$ cat src/rtl/s3_pkg.sv
// Shared definitions for S3 (ternary) polynomial packing and unpacking.
package s3_pkg;

   // 2-bit trit codes; 2'b11 is never produced
   localparam logic [1:0] TRIT_ZERO   = 2'b00;
   localparam logic [1:0] TRIT_ONE    = 2'b01;
   localparam logic [1:0] TRIT_MINUS1 = 2'b10;

   localparam int TRIT_BITS       = 2;
   localparam int TRITS_PER_BYTE  = 5;
   localparam int MAX_PACKED_BYTE = 242;   // 3^5 - 1

   // One decoded byte and one output beat (two bytes)
   localparam int BYTE_TRIT_BITS = TRIT_BITS * TRITS_PER_BYTE;
   localparam int BEAT_BITS      = 2 * BYTE_TRIT_BITS;

   typedef enum logic [1:0] {
      ST_IDLE  = 2'd0,
      ST_RUN   = 2'd1,
      ST_FLUSH = 2'd2
   } state_t;

endpackage

$ cat src/rtl/bit8_to_trit5.sv
// Combinational base-3 decode of one packed byte into five 2-bit trit codes.
// Bytes above 242 cannot come from the packer; they decode to all-zero trits
// and raise the invalid flag.
module bit8_to_trit5
   import s3_pkg::*;
(
   input  logic [7:0]                byte_in,
   output logic [BYTE_TRIT_BITS-1:0] trits_out,
   output logic                      invalid
);

   // quot[i] is byte_in / 3^i; its remainder mod 3 is trit i
   logic [TRITS_PER_BYTE-1:0][7:0]  quot;
   logic [BYTE_TRIT_BITS-1:0]       raw_trits;

   assign quot[0] = byte_in;

   genvar gi;
   generate
      for (gi = 0; gi < TRITS_PER_BYTE; gi++) begin : g_digit
         logic [1:0] rem;
         assign rem = 2'(quot[gi] % 8'd3);
         assign raw_trits[gi*TRIT_BITS +: TRIT_BITS] =
            (rem == 2'd2) ? TRIT_MINUS1 :
            (rem == 2'd1) ? TRIT_ONE    : TRIT_ZERO;
         if (gi < TRITS_PER_BYTE - 1) begin : g_next
            assign quot[gi+1] = quot[gi] / 8'd3;
         end
      end
   endgenerate

   assign invalid   = (byte_in > 8'(MAX_PACKED_BYTE));
   assign trits_out = invalid ? '0 : raw_trits;

endmodule

$ cat src/rtl/unpack_s3.sv
// Streams a packed S3 polynomial out as 20-bit beats of 10 trit codes.
// The whole packed vector is latched on start; beat 0 is decoded straight
// from the input so it is valid the cycle after start, later beats come
// from a shift register that drops 16 bits per loaded beat.
module unpack_s3
   import s3_pkg::*;
#(
   parameter int PACKED_BYTES = 140
)(
   input  logic                      clk,
   input  logic                      rst,
   input  logic                      start,
   input  logic [8*PACKED_BYTES-1:0] packed_vec,
   output logic [BEAT_BITS-1:0]      trits,
   output logic                      valid,
   input  logic                      ready,
   output logic                      last,
   output logic                      busy,
   output logic                      done,
   output logic                      err
);

   localparam int BEATS = PACKED_BYTES / 2;
   localparam int CNT_W = (BEATS > 1) ? $clog2(BEATS) : 1;
   localparam int VEC_W = 8 * PACKED_BYTES;
   localparam logic [CNT_W-1:0] LAST_CNT = CNT_W'(BEATS - 1);

   state_t                 state_q, state_d;
   logic [VEC_W-1:0]       shift_q, shift_d;
   logic [CNT_W-1:0]       cnt_q, cnt_d;
   logic [BEAT_BITS-1:0]   trits_q, trits_d;
   logic                   valid_q, valid_d;
   logic                   last_q, last_d;
   logic                   err_q, err_d;

   logic [15:0]               dec_in;
   logic [BYTE_TRIT_BITS-1:0] dec_trits [2];
   logic [1:0]                dec_inv;
   logic [BEAT_BITS-1:0]      dec_beat;
   logic [CNT_W-1:0]          cnt_inc;

   // In IDLE the first beat is taken directly from the input vector
   assign dec_in   = (state_q == ST_IDLE) ? packed_vec[15:0] : shift_q[15:0];
   assign dec_beat = {dec_trits[1], dec_trits[0]};
   assign cnt_inc  = cnt_q + CNT_W'(1);

   genvar gi;
   generate
      for (gi = 0; gi < 2; gi++) begin : g_dec
         bit8_to_trit5 u_dec (
            .byte_in   (dec_in[gi*8 +: 8]),
            .trits_out (dec_trits[gi]),
            .invalid   (dec_inv[gi])
         );
      end
   endgenerate

   // Next-state, beat loading and error tracking
   always_comb begin
      state_d = state_q;
      shift_d = shift_q;
      cnt_d   = cnt_q;
      trits_d = trits_q;
      valid_d = valid_q;
      last_d  = last_q;
      err_d   = err_q;
      unique case (state_q)
         ST_IDLE: begin
            if (start) begin
               state_d = ST_RUN;
               shift_d = packed_vec >> 16;
               cnt_d   = '0;
               trits_d = dec_beat;
               valid_d = 1'b1;
               last_d  = (LAST_CNT == '0);
               err_d   = |dec_inv;
            end
         end
         ST_RUN: begin
            if (!valid_q || ready) begin
               if (valid_q && last_q) begin
                  state_d = ST_FLUSH;
                  valid_d = 1'b0;
                  last_d  = 1'b0;
               end else begin
                  shift_d = shift_q >> 16;
                  cnt_d   = cnt_inc;
                  trits_d = dec_beat;
                  valid_d = 1'b1;
                  last_d  = (cnt_inc == LAST_CNT);
                  err_d   = err_q | (|dec_inv);
               end
            end
         end
         ST_FLUSH: begin
            state_d = ST_IDLE;
         end
         default: begin
            state_d = ST_IDLE;
         end
      endcase
   end

   // State and datapath registers with asynchronous active-low reset
   always_ff @(posedge clk or negedge rst) begin
      if (!rst) begin
         state_q <= ST_IDLE;
         shift_q <= '0;
         cnt_q   <= '0;
         trits_q <= '0;
         valid_q <= 1'b0;
         last_q  <= 1'b0;
         err_q   <= 1'b0;
      end else begin
         state_q <= state_d;
         shift_q <= shift_d;
         cnt_q   <= cnt_d;
         trits_q <= trits_d;
         valid_q <= valid_d;
         last_q  <= last_d;
         err_q   <= err_d;
      end
   end

   assign trits = trits_q;
   assign valid = valid_q;
   assign last  = last_q;
   assign err   = err_q;
   assign busy  = (state_q == ST_RUN);
   assign done  = (state_q == ST_FLUSH);

endmodule

$ cat config.mk
export PLATFORM = ihp-sg13g2
export DESIGN_NAME = unpack_s3
export DESIGN_NICKNAME = d
export VERILOG_FILES = /design/src/rtl/s3_pkg.sv /design/src/rtl/bit8_to_trit5.sv /design/src/rtl/unpack_s3.sv
export SDC_FILE = /design/constraint.sdc
export NUM_CORES = 2
export LEC_CHECK = 0
export BUFFER_PORTS_ARGS = -buffer_cell sg13g2_buf_4
export CAP_MARGIN = 20
export CORE_ASPECT_RATIO = 0.6
export CORE_MARGIN = 22
export CORE_UTILIZATION = 35
export CTS_BUF_LIST = sg13g2_buf_4
export DETAILED_ROUTE_END_ITERATION = 6
export PLACE_DENSITY = 0.62
export REMOVE_ABC_BUFFERS = 1
export SLEW_MARGIN = 20
export SYNTH_ARGS = -nofsm -noshare
export SYNTH_HDL_FRONTEND = slang
export SYNTH_SLANG_ARGS = --single-unit
$ cat constraint.sdc
create_clock -name clk -period 3.19 [get_ports clk]
set_input_delay 0.957 -clock clk [delete_from_list [all_inputs] [get_ports clk]]
set_output_delay 0.957 -clock clk [all_outputs]
set_load 0.005 [all_outputs]
---- Yosys cells after proc, flatten, opt, wreduce, memory -nomap -nowiden ----
Index checks and enable logic that the tools add are counted.
word-level totals
  input port bits ......................... 1124
  flip-flop bits (word level) ............. 1152
operators by class
  divide/modulo/power cells ............... 18
  eq/ne operators ......................... 27
  muxes and demuxes ....................... 51
  order comparisons ....................... 2
  reduce and logical (&&, ||, !) cells .... 9
  bitwise operators ....................... 1
  add/sub/neg operators ................... 1
operator list
  operator             count
  $mux 1120            3
  $pmux 1120 s2        1
  $mod 8x2->8 const B  10
  $div 8x2->8 const B  8
  $mux 20              3
  $pmux 20 s2          1
  $mux 2               13
  $eq 2x1->1 const B   11
  $eq 2x2->1 const B   11
  $mux 7               3
  $mux 10              2
  $mux 1               19
  $gt 8x8->1 const B   2
  $mux 16              1
  $pmux 7 s2           1
  $add 7x1->7 const B  1
  $eq 7x7->1 const B   1
  $pmux 1 s2           3
  $reduce_and 3->1     2
  $ne 2x1->1 const B   2
  $ne 2x2->1 const B   2
  $pmux 2 s2           1
  $reduce_and 4->1     1
  $logic_not 2->1      1
  6 further kinds      6

---- Depth between registers and ports, before layout ----
  word-level depth ........................ 14
  gate-level depth with buffers ........... 22

---- Modules after synthesis ----
Synthesis repeated with hierarchy kept, for this count alone.
second synthesis, totals
  cell total of the unflattened synthesis .. 5475
  area, all modules ....................... 97198.8 µm²
by module, submodules not included
  module                          instances  cells an instance  seq. area each (µm²)  area each (µm²)
  unpack_s3                       1          4949               55651.3               92074.1
  bit8_to_trit5 (g_dec[0].u_dec)  1          277                0.0                   2715.6
  bit8_to_trit5 (g_dec[1].u_dec)  1          249                0.0                   2409.1

---- Least setup slack after synthesis ----
Ideal clock, no wire load.
  path type ............................... in2reg
  from .................................... input port packed_vec[5]
  to ...................................... register trits_q[7], in the netlist trits[7]
  arrival ................................. 3.070 ns
  setup slack ............................. -0.008 ns
  data required time ...................... 3.062 ns
  setup time .............................. 0.128 ns
  path buffers ............................ 5
  stages .................................. 18
  path through ............................ buf_2 -> nor2b_1 -> mux2_1 -> buf_2 -> a221oi_1 -> buf_4 -> mux2_1 -> mux2_1 -> a21o_1 -> buf_4 -> or2_1 -> a221oi_1 -> o21ai_1 -> buf_8 -> mux2_1 -> a221oi_1 -> mux2_1 -> o21ai_1
between the ends
  word-level cells in the longest chain between the ends .. 11
  elaborated cells between the ends (all ways) .. 13
  classes of those cells .................. 4 x div; 1 x order compare; 1 x eq/ne; 7 x mux
ends and longest elaborated chain
  element                   RTL line             source
  start, declared           unpack_s3.sv:13      input logic [8*PACKED_BYTES-1:0] packed_vec,
  $mux 16 (*)               unpack_s3.sv:43      assign dec_in = (state_q == ST_IDLE) ? packed_vec[15:0] : shift_q[15:0];
  $div 8x2->8 (3 in a row)  bit8_to_trit5.sv:27  assign quot[gi+1] = quot[gi] / 8'd3;
  $mod 8x2->8               bit8_to_trit5.sv:22  assign rem = 2'(quot[gi] % 8'd3);
  $eq 2x2->1                bit8_to_trit5.sv:24  (rem == 2'd2) ? TRIT_MINUS1 :
  $mux 2                    bit8_to_trit5.sv:24
  $mux 10 (*)               bit8_to_trit5.sv:33  assign trits_out = invalid ? '0 : raw_trits;
  $mux 20                   unpack_s3.sv:81      if (valid_q && last_q) begin
  $mux 20                   unpack_s3.sv:80      if (!valid_q || ready) begin
  $pmux 20 s2 (*)           unpack_s3.sv:67      unique case (state_q)
  end signal, assigned      unpack_s3.sv:118     trits_q <= trits_d;
  end, declared             unpack_s3.sv:31      logic [BEAT_BITS-1:0] trits_q, trits_d;
Mark *: on every way between the ends. The rest lies on a longest branch, timed or not. The select of a mux whose other input is x is not followed.
A chain may end at the register's enable or synchronous reset.

---- Worst setup path in the final report ----
  from .................................... register state_q[0]
  to ...................................... register trits_q[6], in the netlist trits[6]
between the ends
  word-level cells in the longest chain between the ends .. 13
  elaborated cells between the ends (all ways) .. 22
  classes of those cells .................. 4 x div; 1 x order compare; 6 x eq/ne; 8 x mux; 3 x reduce/logical
ends and longest elaborated chain
  element                   RTL line                          source
  start, declared           unpack_s3.sv:28                   state_t state_q, state_d;
  start signal, assigned    unpack_s3.sv:115                  state_q <= state_d;
  $logic_not 2->1           unpack_s3.sv:43, unpack_s3.sv:67
  $mux 16                   unpack_s3.sv:43
  $div 8x2->8 (3 in a row)  bit8_to_trit5.sv:27
  $mod 8x2->8               bit8_to_trit5.sv:22
  $eq 2x1->1                bit8_to_trit5.sv:25               (rem == 2'd1) ? TRIT_ONE : TRIT_ZERO;
  $mux 1                    bit8_to_trit5.sv:25
  $mux 2                    bit8_to_trit5.sv:24
  $mux 10                   bit8_to_trit5.sv:33
  $mux 20                   unpack_s3.sv:81
  $mux 20                   unpack_s3.sv:80
  $pmux 20 s2               unpack_s3.sv:67
Parallel ways exist; a longest one is shown, timed or not. The select of a mux whose other input is x is not followed.

==> results.md <==
* Run status: finished, violations left
* Failing checks: max-fanout violations
* Critical Path End: trits[6]$_DFFE_PN0P_
* Vias at 55.30k
* Worst setup EP type: flop
* Final ANT Viol Nets at 0
* Post-synthesis register bit count at 1136
* Die Span Y at 470.5 um
* Routed len/inst at 35.50 um
* Clock slew at reported path FFs at 0.05 ns
* Routed WL at 313.8 mm
* Fin crit share at 0.9237
* R2r startpoint: state_q[0]$_DFFE_PN0P_
* Reg power frac at 0.629
* Hold WC Path Type: reg -> reg
* Worst skew pair latency at 0.63 ns
* Final Setup Violations at 0
* RSZ-0062 raised after global routing: false
* CTS root buf: buf_4
* Worst setup path start: state_q[0]$_DFFE_PN0P_
* Worst-case clock buffer depth at 4
* Max FO, Critical Path at 8
* Core area at 300800 sq um
* CTS buffer count at 233
* Die Width at 754.8 um
* Req. time, crit path at 3.68 ns
* Most common cell after layout, fill and taps aside: buf_4
* Place WS at -0.1331 ns
* Max-cap violations at 0
* Sequential fraction of the synthesis area at 0.5245
* Pins over their slew limit at 0
* Final Worst Setup Slack at 0.2434 ns
* Synthesis-to-finish area growth at 22.66%
* WP data arrival at 3.43 ns
* Gate power share at 0.195
* PD cells at 286.8 nW/um^2
* Detailed Route Iter0 Violations at 2996
* Max-fanout violation count at 1
* FP Rows at 112
* Vias in the first global route at 57.43k
* Drt drc at 0
* DIE AREA at 355100 sq um
* Pwr Total at 37.33 mW
* CP Class: reg -> reg
* Total negative setup slack at 0 ns
* GPL Wtd Cong at 0.5728
* Via/cell ratio at 6.256
* Post-Syn Instances at 6884
* Clk pwr share at 0.176
* Worst r2r dst: trits[6]$_DFFE_PN0P_
* Global Route Usage Sum at 0.1096
* # fillers at 18.25k
* DP HPWL at 264.0 mm
* Largest net degree at the start of global routing at 9
* Synth warn at 1
* Worst Tran Pin Value at 0.5897 ns
* Tap cell count at 0
* Critical Path Start Type: flop
* Initial antenna violation count at 2
* Final-report hold violation count at 0
* Hold-fix buffers, CTS at 0
* H-tree depth at 5
* CTS tree: done
* Dpl cell area at 126000 sq um
* Initial core utilization at 0.3528
* Final Cell Area at 130100 sq um
* Clk sinks at 1136
* PortBufs at 1148
* Fraction of layout cells with a size suffix above 1 at 0.1721
* First-pass GRT wire length at 448.7 mm
* Final Skew at 0.02830 ns
* Cells on worst reg2reg path at 15
* Nets at 9849
* Synth Area per Inst at 15.41 sq um
* Final Core Density at 0.4327
* Commonest cells after routing, fill and taps aside: buf_4 (1393), o21ai_1 (1193), nand2_1 (1159), dfrbpq_1 (1136), a21oi_1 (1122)
* Post-synthesis cell area at 106100 sq um
* FF/Latch Area at 55650 sq um
* R2R setup slack at 0.24 ns
* Sw Ratio at 0.2249
* Max Clock Freq at 339.4 MHz
* Netlist cell types at 38
* Leakage Power at 11420 nW
* Grt ovf at 0
* DRT Pass-1 Iters at 5
* Psw at 8.394 mW
* I/O pin cnt at 1149
* Internal power at 28.92 mW
* Multi-input gate area at 44780 sq um
* Peak supply drop at 10050 uV
* Slew headroom at 0.7648
* Post-route minimum period at 2.947 ns
## per-layer routing
metal | wire (um) | GRT usage | vias up
Metal5 | 936 | 0.0008684 | -
Metal4 | 9881 | 0.001910 | 43
Metal3 | 151100 | 0.1940 | 1294
Metal2 | 151900 | 0.2456 | 26150
Metal1 | - | - | 27820
## critical path, cell delays in order (launching register included)
cell	delay, ns
dfrbpq_1	0.27
or2_2	0.19
buf_4	0.16
buf_1	0.14
mux2_1	0.27
buf_1	0.13
mux2_1	0.18
mux2_1	0.18
a21o_1	0.15
or2_1	0.13
a221oi_1	0.17
o21ai_1	0.12
buf_2	0.14
a221oi_1	0.28
mux2_1	0.22
o21ai_1	0.08
## cell families after synthesis
logic type / Yosys count / share of synthesized area
AOI/OAI and AO/OA: 2400 / 0.2081
buffers and inverters: 716 / 0.05336
DFF: 1136 / 0.5245
and+or+nand+nor: 2526 / 0.1962
muxes: 91 / 0.01575
xor gates and xnor gates: 15 / 0.002052
## Yosys cell counts
library cell     n  share of area
mux4_1           1        0.00036
xnor2_1         11         0.0015
buf_4           27         0.0037
buf_2           52         0.0044
nor2_1          97         0.0066
nand2b_2         1        0.00014
dfrbpq_1      1136           0.52
nand2_2          4        0.00041
a21oi_1       1122          0.096
or4_1            2        0.00027
nor3_2           2        0.00031
nor2_2           3        0.00031
or3_1            2        0.00024
or2_2            1        0.00010
buf_1          567          0.039
nor3_1          24         0.0021
o21ai_1       1193           0.10
nand2_1       1159          0.079
a22oi_1         31         0.0032
a21o_1          23         0.0028
buf_16           3         0.0013
and2_1        1090          0.093
mux2_1          90          0.015
a221oi_1        26         0.0036
inv_1           57         0.0029
nor4_1           8        0.00082
nand3b_1         9         0.0011
nand2b_1        22         0.0019
nand4_1         10         0.0010
and4_1           2        0.00027
nand3_1         48         0.0041
nor4_2           2        0.00041
nor2b_1         27         0.0023
a21oi_2          5        0.00068
buf_8           10         0.0022
or2_1            7        0.00060
xor2_1           4        0.00055
and3_1           6        0.00072
## flip-flops by register name (all words and copies together), names as in the netlist
| name | flops |
|---|---|
| shift_q | 1104 |
| last | 1 |
| valid | 1 |
| state_q | 2 |
| trits | 20 |
| err | 1 |
| cnt_q | 7 |
## cell type report
class	instances	share of cell area
timing repair buffer	2265	0.1943
antenna	9	0.0003764
clock buffer	233	0.02599
multi-input combinational	5032	0.3441
inverter	57	0.002384
sequential	1136	0.4276
clock inverter	108	0.005145
## worst min-delay path by stage
stage	from	slack, ns	endpoint	cells after the start
2_1_floorplan	shift_q[1000]$_DFFE_PN0P_	0.26	shift_q[1000]$_DFFE_PN0P_	2
3_3_place_gp	shift_q[1003]$_DFFE_PN0P_	0.27	shift_q[1003]$_DFFE_PN0P_	2
3_5_place_dp	shift_q[864]$_DFFE_PN0P_	0.27	shift_q[864]$_DFFE_PN0P_	2
4_1_cts	shift_q[895]$_DFFE_PN0P_	0.29	shift_q[895]$_DFFE_PN0P_	2
5_1_grt	shift_q[895]$_DFFE_PN0P_	0.29	shift_q[895]$_DFFE_PN0P_	2
6_report	shift_q[568]$_DFFE_PN0P_	0.28	shift_q[568]$_DFFE_PN0P_	2
## power groups by stage
stage          Sequential (mW)  Combinational (mW)  Clock, mW
2_1_floorplan             23.6                5.04          0
3_3_place_gp              23.7                7.00          0
3_5_place_dp              23.8                7.18          0
4_1_cts                   23.5                7.21       6.59
5_1_grt                   23.6                8.01       7.20
6_report                  23.5                7.28       6.56
## repair_timing
| item | in CTS | in global routing |
|---|---|---|
| setup endpoints to repair | 0 | 3 |
| setup buffers | 0 | 1 |
| gates resized for setup | 0 | 2 |
## per-stage QoR
stage / cells / hold WS, ns
3_5_place_dp: 8489 / 0.2748
3_3_place_gp: 8488 / 0.2695
4_1_cts: 8830 / 0.2871
6_report: 8840 / 0.2837
2_1_floorplan: 6225 / 0.2616
5_1_grt: 8831 / 0.2923
(Power assumes the default switching activity.)
